[src/rtl/tc_pl_cap_buff_fill.sv]
// Buffer-fill responder: decimates the sample stream into capture RAM while buff_en is high.
// Optional fill timeout watchdog enabled by defining CAP_FILL_TIMEOUT_EN.
module tc_pl_cap_buff_fill #(
  parameter int DW = 16,
  parameter int AW = 12
`ifdef CAP_FILL_TIMEOUT_EN
  , parameter int TMO = 65535
`endif
) (
  input  logic          clk,
  input  logic          rst,
  input  logic          buff_en,
  output logic          buff_cmpt,
  input  logic [DW-1:0] din,
  input  logic          din_vld,
  input  logic [15:0]   decim,
  input  logic [AW:0]   cap_len,
  output logic          ram_wr_en,
  output logic [AW-1:0] ram_wr_addr,
  output logic [DW-1:0] ram_wr_data,
  output logic [AW:0]   wr_cnt,
  output logic          cap_err
);

  typedef enum logic [1:0] {IDLE, ARM, FILL, DONE} state_t;

  localparam logic [AW:0] DEPTH   = {1'b1, {AW{1'b0}}};
  localparam logic [AW:0] CNT_ONE = {{AW{1'b0}}, 1'b1};

  state_t          state_q, state_d;
  logic [15:0]     ratio_q, ratio_d;
  logic [15:0]     dc_q, dc_d;
  logic [AW:0]     len_q, len_d;
  logic [AW:0]     wr_cnt_q, wr_cnt_d;
  logic            wr_en_q, wr_en_d;
  logic [AW-1:0]   addr_q, addr_d;
  logic [DW-1:0]   data_q, data_d;
  logic            cmpt_q, cmpt_d;
  logic            keep;
`ifdef CAP_FILL_TIMEOUT_EN
  logic [31:0]     tmo_q, tmo_d;
  logic            err_q, err_d;
`endif

  // Zero and anything beyond the buffer depth both mean "fill the whole buffer".
  function automatic logic [AW:0] sat_len(input logic [AW:0] l);
    if (l == '0 || l > DEPTH) return DEPTH;
    return l;
  endfunction

  function automatic logic [15:0] eff_ratio(input logic [15:0] d);
    return (d == 16'd0) ? 16'd1 : d;
  endfunction

  always_comb begin
    state_d  = state_q;
    ratio_d  = ratio_q;
    len_d    = len_q;
    dc_d     = dc_q;
    wr_cnt_d = wr_cnt_q;
    wr_en_d  = 1'b0;
    addr_d   = addr_q;
    data_d   = data_q;
    cmpt_d   = 1'b0;
    keep     = 1'b0;
`ifdef CAP_FILL_TIMEOUT_EN
    tmo_d    = tmo_q;
    err_d    = err_q;
`endif
    case (state_q)
      IDLE: begin
        if (buff_en) begin
          state_d  = ARM;
          dc_d     = '0;
          wr_cnt_d = '0;
          addr_d   = '0;
`ifdef CAP_FILL_TIMEOUT_EN
          tmo_d    = '0;
`endif
        end
      end
      ARM: begin
        ratio_d  = eff_ratio(decim);
        len_d    = sat_len(cap_len);
        wr_cnt_d = '0;
        dc_d     = '0;
`ifdef CAP_FILL_TIMEOUT_EN
        err_d    = 1'b0;
        tmo_d    = '0;
`endif
        state_d  = buff_en ? FILL : IDLE;
      end
      FILL: begin
        if (!buff_en) begin
          state_d = IDLE;
        end else begin
          if (din_vld) begin
            dc_d = (dc_q == ratio_q - 16'd1) ? 16'd0 : dc_q + 16'd1;
            keep = (dc_q == 16'd0);
          end
          if (keep) begin
            wr_en_d  = 1'b1;
            data_d   = din;
            addr_d   = wr_cnt_q[AW-1:0];
            wr_cnt_d = wr_cnt_q + CNT_ONE;
            if (wr_cnt_q + CNT_ONE == len_q) state_d = DONE;
          end
`ifdef CAP_FILL_TIMEOUT_EN
          // Watchdog only counts cycles without a strobe; a completed fill wins over a timeout.
          tmo_d = din_vld ? 32'd0 : tmo_q + 32'd1;
          if (!din_vld && (tmo_q + 32'd1 == 32'(TMO)) && state_d == FILL) begin
            state_d = DONE;
            err_d   = 1'b1;
          end
`endif
        end
      end
      DONE: begin
        if (!buff_en) state_d = IDLE;
        else          cmpt_d  = 1'b1;
      end
      default: state_d = IDLE;
    endcase
  end

  always_ff @(posedge clk or negedge rst) begin
    if (!rst) begin
      state_q  <= IDLE;
      ratio_q  <= 16'd1;
      len_q    <= DEPTH;
      dc_q     <= '0;
      wr_cnt_q <= '0;
      wr_en_q  <= 1'b0;
      addr_q   <= '0;
      data_q   <= '0;
      cmpt_q   <= 1'b0;
`ifdef CAP_FILL_TIMEOUT_EN
      tmo_q    <= '0;
      err_q    <= 1'b0;
`endif
    end else begin
      state_q  <= state_d;
      ratio_q  <= ratio_d;
      len_q    <= len_d;
      dc_q     <= dc_d;
      wr_cnt_q <= wr_cnt_d;
      wr_en_q  <= wr_en_d;
      addr_q   <= addr_d;
      data_q   <= data_d;
      cmpt_q   <= cmpt_d;
`ifdef CAP_FILL_TIMEOUT_EN
      tmo_q    <= tmo_d;
      err_q    <= err_d;
`endif
    end
  end

  assign buff_cmpt   = cmpt_q;
  assign ram_wr_en   = wr_en_q;
  assign ram_wr_addr = addr_q;
  assign ram_wr_data = data_q;
  assign wr_cnt      = wr_cnt_q;
`ifdef CAP_FILL_TIMEOUT_EN
  assign cap_err     = err_q;
`else
  assign cap_err     = 1'b0;
`endif

endmodule

[config.mk]
export PLATFORM = asap7
export DESIGN_NAME = tc_pl_cap_buff_fill
export DESIGN_NICKNAME = d
export VERILOG_FILES = /design/src/rtl/tc_pl_cap_buff_fill.sv
export SDC_FILE = /design/constraint.sdc
export NUM_CORES = 1
export LEC_CHECK = 0
export BUFFER_PORTS_ARGS = -buffer_cell BUFx4_ASAP7_75t_R
export CAP_MARGIN = 20
export CORE_UTILIZATION = 58
export CORNER = WC
export DETAILED_ROUTE_END_ITERATION = 7
export PLACE_DENSITY = 0.83
export SLEW_MARGIN = 0
export SYNTH_ARGS = -nofsm -noshare
export SYNTH_HDL_FRONTEND = slang
export SYNTH_SLANG_ARGS = --single-unit
export TNS_END_PERCENT = 30
[constraint.sdc]
# times in ps, capacitances in fF
create_clock -name clk -period 798 [get_ports clk]
set_clock_uncertainty 15 [all_clocks]
set_input_delay 79.8 -clock clk [delete_from_list [all_inputs] [get_ports clk]]
set_output_delay 79.8 -clock clk [all_outputs]
set_load 5 [all_outputs]
# --- After elaboration in Yosys (flattened, before gate mapping) ---
# Cells that the tools add are included.
op_classes:
  n_addsub: 3
  n_lt_le_gt_ge: 1
  eq_ne: 12
  mux: 33
  reduce_logical: 12
ops:
  columns: ["op", "n"]
  rows:
  - ["16-bit two-way mux", 5]
  - ["13-bit two-way mux", 5]
  - ["16-bit case mux with 3 select lines", 1]
  - ["13-bit case mux with 3 select lines", 1]
  - ["12-bit two-way mux", 3]
  - ["16-bit zero test", 2]
  - ["12-bit case mux with 2 select lines", 1]
  - ["16-bit by 1-bit adder with 16-bit output (second input constant)", 1]
  - ["16-bit equality test", 1]
  - ["4-bit AND reduction", 4]
  - ["16-bit by 1-bit subtractor with 16-bit output (second input constant)", 1]
  - ["13-bit by 1-bit adder with 13-bit output (second input constant)", 1]
  - ["13-bit equality test", 1]
  - ["13-bit > comparator (second input constant)", 1]
  - ["13-bit zero test", 1]
  - ["2-bit two-way mux", 6]
  - ["1-bit two-way mux", 10]
  - ["2-bit inequality test (second input constant)", 5]
  - ["2-bit case mux with 4 select lines", 1]
  - ["3-bit inequality test (second input constant)", 2]
  - ["2-bit equality test (second input constant)", 2]
  - ["3-bit AND reduction", 1]
  - ["3-bit nonzero test", 1]
  - ["2-bit by 1-bit equality test with 1-bit output (second input constant)", 1]
  - ["other kinds (3)", 3]
word_totals:
  ff_bits: 90
  in_bits: 49
  output_inout_bits: 44
  elab_cells: 70

# --- Longest topological paths before layout ---
# Gate-level depths: netlist of the first run.
depth:
  depth_word: 7
  depth_mapped: 10
  ltp_nobuf: 7

# --- Least setup slack after synthesis of the first run ---
# OpenSTA, ideal clock, no wires.
synth_path:
  kind: "flip-flop to flip-flop"
  start: "register ratio_q[1]"
  end: "register dc_q[10]"
  setup_time_ps: 11.3
  arrival_time_ps: 549.5
  required_time_ps: 771.7
  path_slack_ps: 222.2
  path_stages_with_launch: 11
  path_buffers: 3
  period_less_slack_ps: 575.8
  path_cell_list: "DFFASRHQNx1 -> BUFx3 -> AND5x1 -> BUFx4f -> AND3x1 -> XNOR2x2 -> AO211x2 -> OR5x1 -> AO21x2 -> BUFx3 -> AND2x2"
synth_between:
  elab_chain_len: 6
synth_lines:
  columns: ["element", "line_no", "text"]
  rows:
  - ["start, declared", "31", "logic [15:0] ratio_q, ratio_d;"]
  - ["start signal, assigned", "143", "ratio_q <= ratio_d;"]
  - ["16-bit by 1-bit subtractor with 16-bit output", "98", "dc_d = (dc_q == ratio_q - 16'd1) ? 16'd0 : dc_q + 16'd1;"]
  - ["16-bit equality test", "98", null]
  - ["16-bit two-way mux", "98", null]
  - ["16-bit two-way mux", "97", "if (din_vld) begin"]
  - ["16-bit two-way mux", "94", "if (!buff_en) begin"]
  - ["16-bit case mux with 3 select lines", "70", "case (state_q)"]
  - ["end signal, assigned", "131", "dc_q <= '0;"]
  - ["end signal, assigned", "145", "dc_q <= dc_d;"]
  - ["end, declared", "32", "logic [15:0] dc_q, dc_d;"]
# No other way between the ends. The select of a mux whose other input is x is not followed.
# A chain may end at the register's enable or synchronous reset.

# --- Worst setup path after layout of the first run ---
layout_path:
  start: "register ratio_q[1]"
  end: "register dc_q[6]"
# The elaborated chain is that of the path after synthesis.

==> flow_metrics.env, run 1 <==
export IMPL_ys_ff_latch=90
export IMPL_synthToLayoutAreaGrowth_pct=19.5
export IMPL_cts_made_buffers=9
export IMPL_finalHoldViolations=1
export IMPL_clk_latency_ps=94
export IMPL_ys_async_sr_fraction_pct=100
export IMPL_layout_commonest_cell="BUFx4"
export IMPL_slew_violations=0
export IMPL_drc=0
export IMPL_fill_cells=631
export IMPL_cpMaxStageDelayCell="AND5x1"
export IMPL_yosysSeqAreaShare_pct=45.1
export IMPL_finalNetCount=725
export IMPL_wl_m2_um=549
export IMPL_dr_pass1_iters=4
export IMPL_min_period_ps=645
export IMPL_root_buffer="BUFx4"
export IMPL_startpoint_type="flop"
export IMPL_fp_dieArea_um2=180
export IMPL_avgSynthCellArea_um2=0.146
export IMPL_die_w_um=13.4
export IMPL_vias=5229
export IMPL_crit_required_ps=871
export IMPL_p_leak_nw=950
export IMPL_grtUsageTotal_pct=9.82
export IMPL_dp_hpwl_um=1070
export IMPL_gp_congestion=0.560
export IMPL_placed_cell_area_um2=88.7
export IMPL_grt_pass1_wl_um=2310
export IMPL_core_area_um2=129
export IMPL_hold_path_class="input pin to asynchronous set/reset pin"
export IMPL_grt_overflow=0
export IMPL_crit_type="flop to flop"
export IMPL_path_max_fanout=15
export IMPL_critPathCaptureType="flop"
export IMPL_grt_pass1_vias=4761
export IMPL_wl_m3_um=678
export IMPL_synth_flop_cell="DFFASRHQNx1"
export IMPL_routed_wl_um=1420
export IMPL_status="finished with violations"
export IMPL_topRoutingLayerUsed="M5"
export IMPL_multi_input_area_um2=35.7
export IMPL_pin_count=93
export IMPL_worstPathCellList="AND5x1 -> AND4x1 -> XNOR2x2 -> AO211x2 -> OR5x1 -> AO21x2 -> AND2x2"
export IMPL_fin_crit_sh_pct=80.8
export IMPL_path_clk_slew_ps=41
export IMPL_maxCapViolations=0
export IMPL_power_density_nw_per_um2=4100
export IMPL_post_cts_setup_buffers=0
export IMPL_wire_per_inst_um=1.85
export IMPL_fp_row_count=42
export IMPL_cts_resized_gates=0
export IMPL_layout_cells_most_common_list="100 x BUFx4, 90 x DFFASRHQNx1, 90 x TIEHIx1"
export IMPL_hold_buffers=0
export IMPL_netlist_area_um2=75.7
export IMPL_cts_htree_levels=3
export IMPL_worst_pin_slew_ps=275
export IMPL_crit_arrival_ps=718
export IMPL_cts_tree="done"
export IMPL_grt_max_degree=60
export IMPL_fin_tns_setup_ps=0
export IMPL_synthCells=517
export IMPL_avgViaCountPerCell=6.84
export IMPL_clock_sinks=90
export IMPL_start_util_pct=58.6
export IMPL_hold_slack_ps=-0.641
export IMPL_maxSlewHeadroom_pct=14.2
export IMPL_setup_viol=0
export IMPL_max_freq_mhz=1550
export IMPL_dr_wl_m4_um=153
export IMPL_ant_nets=0
export IMPL_ir_worst_vdd_uv=1400
export IMPL_drtIter0Drc=128
export IMPL_diodes=0
export IMPL_clockBufferDepth=2
export IMPL_synth_cell_types=37
export IMPL_slowest_delay_ps=135
export IMPL_yosys_warnings=1
export IMPL_drive_gt1_share_pct=34.1
export IMPL_rsz0062_at_grt="no"
export IMPL_die_y_um=13.4
export IMPL_violations="negative hold slack"
export IMPL_portBuffers=91
export IMPL_regArea_um2=34.1
export IMPL_final_area_um2=90.5
[flip-flops by register name, indices dropped and copies added, names as in the netlist]
signal / count
ratio_q: 16
ram_wr_en: 1
dc_q: 16
ram_wr_data: 16
wr_cnt: 13
len_q: 13
buff_cmpt: 1
state_q: 2
ram_wr_addr: 12
[worst max-delay path: cells and delay by family (launching register included)]
kind	cells	cell delay (ps)
AO/OA/AOI/OAI	2	100
XOR/XNOR	1	57
flip-flops	1	128
AND/OR/NAND/NOR	4	334
[synth_stat cells, drive strengths merged (11+ instances only)]
cell | n | area (um^2)
AND3 | 38 | 3.34
OAI22 | 13 | 1.90
OR3 | 11 | 0.962
OR2 | 25 | 2.19
DFFASRHQN | 90 | 34.1
NOR2 | 16 | 1.40
OAI21 | 12 | 1.40
NAND2 | 13 | 1.20
AO21 | 38 | 3.34
AND2 | 11 | 0.962
INV | 70 | 3.06
BUF | 34 | 2.76
OA21 | 29 | 2.96
XOR2 | 12 | 1.92
OR4 | 12 | 1.22
XNOR2 | 37 | 5.96
[worst paths after layout]
kind	start	endpoint	slack, ps	depth (start not counted)
setup reg to reg	ratio_q[1]$_DFFE_PN0P_	dc_q[6]$_DFFE_PN0P_	153	7
hold reg to reg	ram_wr_addr[4]$_DFFE_PN0P_	ram_wr_addr[4]$_DFFE_PN0P_	69	1
setup / recovery	ratio_q[1]$_DFFE_PN0P_	dc_q[6]$_DFFE_PN0P_	153	7
hold / removal	rst	ram_wr_addr[6]$_DFFE_PN0P_	-0.6	1
min in group clk	cap_len[5]	len_q[5]$_DFFE_PN0P_	7	2
max in group asynchronous	rst	buff_cmpt$_DFF_PN0_	590	2
[report_power, final]
part	internal (W)	switching, W
Sequential	0.000115	0.0000257
Combinational	0.0000887	0.0000776
Clock	0.0000289	0.0000340
Total	0.000233	0.000137
[final cells by class]
type                    instances  area share (%)
flip-flops and latches         90            37.7
clock inverters                 3           0.274
clock buffers                  12            1.66
well taps                      84            2.71
tie cells                      91            4.40
repair buffers                 93            10.4
inverters                      70            3.38
multi-input cells             321            39.4
[kinds of logic after synthesis]
| kind of cell | share of synthesized area (%) |
|---|---|
| compound gates | 17.4 |
| xor+xnor | 10.4 |
| flops | 45.1 |
| other cells | 0.116 |
| buf+inv | 7.68 |
| simple gates | 19.3 |
[layer usage]
layer,track usage (%),vias to the layer above
M1,-,1963
M2,24.2,2853
M3,18.9,377
M4,2.93,36
M5,2.34,0
M6,0,0
M7,0,-
[through the flow]
step	hold WS [ps]	setup slack, ps	instances	total power [W]	util (%)
6_report	-0.641	153	764	0.000371	70.0
5_1_grt	1.11	140	764	0.000384	70.0
4_1_cts	6.12	157	764	0.000371	70.0
3_5_place_dp	69.9	164	749	0.000310	68.7
3_3_place_gp	69.7	180	749	0.000307	68.7
2_1_floorplan	22.0	222	606	0.000275	-
Power figures use the tool's default switching activity.
==> run 2, diff against run 1 <==
--- a/config.mk
+++ b/config.mk
@@ -7,10 +7,10 @@
 export LEC_CHECK = 0
 export BUFFER_PORTS_ARGS = -buffer_cell BUFx4_ASAP7_75t_R
 export CAP_MARGIN = 20
-export CORE_UTILIZATION = 58
+export CORE_UTILIZATION = 52
 export CORNER = WC
 export DETAILED_ROUTE_END_ITERATION = 7
-export PLACE_DENSITY = 0.83
+export PLACE_DENSITY = 0.78
 export SLEW_MARGIN = 0
 export SYNTH_ARGS = -nofsm -noshare
 export SYNTH_HDL_FRONTEND = slang
==> constraint.sdc (replaced) <==
# times in ps, capacitances in fF
create_clock -name clk -period 560 [get_ports clk]
set_clock_uncertainty 15 [all_clocks]
set_input_delay 56 -clock clk [delete_from_list [all_inputs] [get_ports clk]]
set_output_delay 56 -clock clk [all_outputs]
set_load 5 [all_outputs]
==> flow_metrics.env, run 2 (synthesis gave the netlist of run 1 again) <==
export IMPL_max_freq_mhz=1810
export IMPL_clk_latency_ps=94
export IMPL_die_y_um=14.1
export IMPL_slowest_delay_ps=99
export IMPL_cts_htree_levels=3
export IMPL_worstPathCellList="BUFx2 -> AND4x1 -> XNOR2x2 -> OR4x1 -> AO211x2 -> OR5x1 -> AO21x2 -> AND2x2"
export IMPL_maxSlewHeadroom_pct=37.6
export IMPL_cpMaxStageDelayCell="DFFASRHQNx1"
export IMPL_p_leak_nw=1040
export IMPL_instances_no_fill=841
export IMPL_slew_violations=0
export IMPL_die_w_um=14.1
export IMPL_cts_made_buffers=9
export IMPL_drtIter0Drc=139
export IMPL_crit_type="flop to flop"
export IMPL_finalNetCount=799
export IMPL_ant_nets=0
export IMPL_path_clk_slew_ps=39
export IMPL_cp_top_family="simple AND/OR/NAND/NOR gates"
export IMPL_wire_per_inst_um=1.79
export IMPL_grt_overflow=0
export IMPL_core_area_um2=142
export IMPL_timing_final_ws_setup_ps=8.86
export IMPL_synthToLayoutAreaGrowth_pct=27.2
export IMPL_crit_arrival_ps=624
export IMPL_hold_path_class="input pin to asynchronous set/reset pin"
export IMPL_grtUsageTotal_pct=9.46
export IMPL_timing_critical_path_buf_inv=1
export IMPL_ir_worst_vdd_uv=1570
export IMPL_min_period_ps=551
export IMPL_dr_pass1_iters=4
export IMPL_routed_wl_um=1510
export IMPL_fin_crit_sh_pct=98.4
export IMPL_root_buffer="BUFx4"
export IMPL_cts_tree="done"
export IMPL_drc=0
export IMPL_dp_cells=794
export IMPL_place_worst_setup_slack_ps=2.00
export IMPL_diodes=0
export IMPL_total_power_w=0.000546
export IMPL_startpoint_type="flop"
export IMPL_clock_sinks=90
export IMPL_fp_dieArea_um2=198
export IMPL_fin_tns_setup_ps=0
export IMPL_rsz0062_at_grt="no"
export IMPL_fill_cells=725
export IMPL_grt_pass1_wl_um=2410
export IMPL_avgViaCountPerCell=6.50
export IMPL_hold_slack_ps=4.57
export IMPL_power_density_nw_per_um2=5670
export IMPL_maxCapViolations=0
export IMPL_clockBufferDepth=2
export IMPL_grt_pass1_vias=5163
export IMPL_finalHoldViolations=0
export IMPL_worst_pin_slew_ps=200
export IMPL_grt_max_degree=37
export IMPL_vias=5465
export IMPL_status="finished clean"
export IMPL_dp_hpwl_um=1150
export IMPL_critPathCaptureType="flop"
export IMPL_path_max_fanout=8
export IMPL_portBuffers=91
export IMPL_layout_cells_most_common_list="100 x BUFx4, 90 x DFFASRHQNx1, 90 x TIEHIx1"
export IMPL_start_util_pct=53.2
export IMPL_layout_commonest_cell="BUFx4"
export IMPL_setup_viol=0
export IMPL_gp_congestion=0.570
export IMPL_pin_count=93
export IMPL_drive_gt1_share_pct=40.6
export IMPL_crit_required_ps=633
export IMPL_fp_row_count=44
==> run 2: path summary, 6_finish.rpt <==
path / start / endpoint / slack (ps) / depth (start not counted)
worst max-delay path: ratio_q[3]$_DFFE_PN0P_ / dc_q[15]$_DFFE_PN0P_ / 9 / 8
worst min-delay path: rst / wr_cnt[11]$_DFFE_PN0P_ / 5 / 3
worst max register to register: ratio_q[3]$_DFFE_PN0P_ / dc_q[15]$_DFFE_PN0P_ / 9 / 8
worst min register to register: ram_wr_addr[2]$_DFFE_PN0P_ / ram_wr_addr[2]$_DFFE_PN0P_ / 69 / 1
max in group asynchronous: rst / ram_wr_data[13]$_DFFE_PN0P_ / 386 / 4
min in group clk: cap_len[8] / len_q[8]$_DFFE_PN0P_ / 8 / 3
==> run 2: per-layer routing <==
metal	track usage (%)	routed length, um	vias up	share of wire [%]
M3	19.0	733	363	49
M5	2.45	34	0	2.3
M4	2.41	166	37	11
M7	0	0	-	0
M1	-	-	2110	-
M2	22.4	575	2955	38
M6	0	0	0	0
==> run 2: where the power goes <==
group / switching, W / internal [W]
sequential: 0.0000226 / 0.000164
combinational: 0.000130 / 0.000141
clock: 0.0000461 / 0.0000411
total: 0.000199 / 0.000346
==> run 2: tightest hold or removal path: cells and delay by family <==
kind | cells | cell delay [ps]
buf+inv | 3 | 105
==> run 2: per-stage QoR <==
step / util [%] / cell area [um^2]
after CTS: 67.2 / 95.8
final: 67.6 / 96.3
after floorplan: - / 79.9
after global placement: 64.7 / 92.2
after global routing: 67.6 / 96.3
after detailed placement: 64.7 / 92.2
==> run 2: area by class of cell <==
cell class	count	area (um^2)	share of cell area, %
multi-input cells	322	36.0	37.4
flip-flops and latches	90	34.1	35.4
repair buffers	166	14.9	15.5
tie cells	91	3.98	4.13
inverters	70	3.06	3.18
well taps	88	2.57	2.66
clock buffers	13	1.57	1.64
clock inverters	1	0.0875	0.0908
==> run 2: what timing repair did <==
action | 4_1_cts | 5_1_grt
endpoints found under the hold margin | 64 | 4
gates resized for setup | 0 | 1
pin swaps | 0 | 0
setup endpoints to repair | 6 | 11
gates cloned | 0 | 1
setup buffers | 1 | 2
hold buffers | 25 | 4
==> run 3, diff against run 2 <==
--- a/config.mk
+++ b/config.mk
@@ -7,10 +7,11 @@
 export LEC_CHECK = 0
 export BUFFER_PORTS_ARGS = -buffer_cell BUFx4_ASAP7_75t_R
 export CAP_MARGIN = 20
-export CORE_UTILIZATION = 52
+export CORE_ASPECT_RATIO = 1.2
+export CORE_UTILIZATION = 62
 export CORNER = WC
 export DETAILED_ROUTE_END_ITERATION = 7
-export PLACE_DENSITY = 0.78
+export PLACE_DENSITY = 0.87
 export SLEW_MARGIN = 0
 export SYNTH_ARGS = -nofsm -noshare
 export SYNTH_HDL_FRONTEND = slang
==> constraint.sdc (replaced) <==
# times in ps, capacitances in fF
create_clock -name clk -period 710 [get_ports clk]
set_clock_uncertainty 15 [all_clocks]
set_input_delay 71 -clock clk [delete_from_list [all_inputs] [get_ports clk]]
set_output_delay 71 -clock clk [all_outputs]
set_load 5 [all_outputs]
==> flow_metrics.env, run 3 (synthesis gave the netlist of run 1 again) <==
export IMPL_status="finished clean"
export IMPL_clk_latency_ps=97
export IMPL_die_w_um=12.1
export IMPL_cpMaxStageDelayCell="AND5x1"
export IMPL_crit_arrival_ps=702
export IMPL_avgViaCountPerCell=6.61
export IMPL_die_y_um=14.1
export IMPL_start_util_pct=63.5
export IMPL_power_density_nw_per_um2=4470
export IMPL_clock_sinks=90
export IMPL_startpoint_type="flop"
export IMPL_routed_wl_um=1460
export IMPL_total_power_w=0.000415
export IMPL_r2r_slack_ps=85
export IMPL_maxSlewHeadroom_pct=17.8
export IMPL_hold_buffers=21
export IMPL_wire_per_inst_um=1.83
export IMPL_diodes=0
export IMPL_dr_pass1_iters=4
export IMPL_fin_tns_setup_ps=0
export IMPL_reg2reg_to="dc_q[11]$_DFFE_PN0P_"
export IMPL_cts_tree="done"
export IMPL_grtUsageTotal_pct=10.7
export IMPL_root_buffer="BUFx4"
export IMPL_worstPathCellList="AND5x1 -> AND4x1 -> XNOR2x2 -> AO211x2 -> OR5x1 -> AO21x2 -> AND2x2"
export IMPL_core_area_um2=119
export IMPL_crit_type="flop to flop"
export IMPL_drtIter0Drc=169
export IMPL_ant_nets=0
export IMPL_dp_cells=761
export IMPL_finalHoldViolations=0
export IMPL_grt_pass1_wl_um=2380
export IMPL_placed_cell_area_um2=89.4
export IMPL_timing_critical_path_buf_inv=0
export IMPL_layout_commonest_cell="BUFx4"
export IMPL_final_area_um2=92.8
export IMPL_grt_max_degree=62
export IMPL_finalNetCount=755
export IMPL_gp_congestion=0.583
export IMPL_fp_dieArea_um2=170
export IMPL_vias=5279
export IMPL_post_cts_setup_buffers=0
export IMPL_fill_cells=589
export IMPL_clockBufferDepth=2
export IMPL_path_max_fanout=15
export IMPL_fin_crit_sh_pct=88.0
export IMPL_layout_cells_most_common_list="100 x BUFx4, 90 x DFFASRHQNx1, 90 x TIEHIx1"
export IMPL_pin_count=93
export IMPL_drc=0
export IMPL_grt_overflow=0
export IMPL_slowest_delay_ps=129
export IMPL_hold_path_class="input pin to asynchronous set/reset pin"
export IMPL_critPathCaptureType="flop"
export IMPL_path_clk_slew_ps=45
export IMPL_cp_top_family="simple AND/OR/NAND/NOR gates"
export IMPL_p_leak_nw=976
export IMPL_fp_row_count=44
export IMPL_dp_hpwl_um=1120
export IMPL_max_freq_mhz=1600
export IMPL_regToRegStartpoint="ratio_q[2]$_DFFE_PN0P_"
export IMPL_rr_worst_depth=7
export IMPL_ir_worst_vdd_uv=2310
export IMPL_cts_made_buffers=9
export IMPL_maxCapViolations=0
export IMPL_worst_pin_slew_ps=263
export IMPL_rsz0062_at_grt="no"
export IMPL_crit_required_ps=787
export IMPL_setup_viol=0
export IMPL_grt_pass1_vias=5050
export IMPL_cts_htree_levels=3
export IMPL_cts_resized_gates=0
export IMPL_slew_violations=0
export IMPL_synthToLayoutAreaGrowth_pct=22.6
export IMPL_min_period_ps=625
export IMPL_drive_gt1_share_pct=37.0
export IMPL_portBuffers=91
export IMPL_instances_no_fill=799
-- run 3: cell types whose count changed in the layout (fill, tap and decap cells not counted), sizes merged --
| cell | previous run | this run |
|---|---|---|
| BUF | 179 | 132 |
| INV | 71 | 76 |
| CKINVDC | 0 | 1 |
| AO21 | 39 | 38 |
-- run 3: worst max path at each step --
stage                                      start                    to  slack [ps]  cells past startpoint
after floorplan           ratio_q[1]$_DFFE_PN0P_  dc_q[10]$_DFFE_PN0P_         134                     10
after detailed placement  ratio_q[2]$_DFFE_PN0P_  dc_q[11]$_DFFE_PN0P_          94                      7
after CTS                 ratio_q[2]$_DFFE_PN0P_   dc_q[8]$_DFFE_PN0P_          87                      7
after global routing      ratio_q[2]$_DFFE_PN0P_  dc_q[11]$_DFFE_PN0P_          73                      7
after global placement    ratio_q[2]$_DFFE_PN0P_  dc_q[15]$_DFFE_PN0P_         107                      7
final                     ratio_q[2]$_DFFE_PN0P_  dc_q[11]$_DFFE_PN0P_          85                      7
-- run 3: where the power goes --
part | internal (W) | switching (W) | total (W) | leakage (nW)
registers | 0.000130 | 0.0000240 | 0.000154 | 190
clock network | 0.0000224 | 0.0000426 | 0.0000650 | 25.2
logic | 0.000102 | 0.0000934 | 0.000197 | 761
total | 0.000254 | 0.000160 | 0.000415 | 976
-- run 3: layout make-up --
cell class	instances	area, um^2	area share [%]
clock inverter	7	0.846	0.911
tie	91	3.98	4.29
inverter	70	3.06	3.30
sequential	90	34.1	36.8
multi-input combinational	321	35.7	38.5
clock buffer	9	0.919	0.990
tap	88	2.57	2.76
timing repair buffer	123	11.6	12.5
-- run 3: per-stage QoR --
stage               hold WS (ps)  util (%)  setup slack [ps]
floorplan                   13.2         -               134
global placement            69.6      75.0               107
detailed placement          69.0      75.0              94.4
CTS                        0.297      77.7              87.2
global route                9.04      77.8              73.0
finish                      11.2      77.8              85.3
-- run 3: metal layers --
layer | part of all wire, % | wire length [um] | global-route usage, % | vias up
M1 | - | - | - | 2022
M2 | 32 | 474 | 21.9 | 2889
M3 | 56 | 812 | 24.1 | 310
M4 | 8.2 | 120 | 2.69 | 58
M5 | 3.6 | 53 | 3.16 | 0
M6 | 0 | 0 | 0 | 0
M7 | 0 | 0 | 0 | -
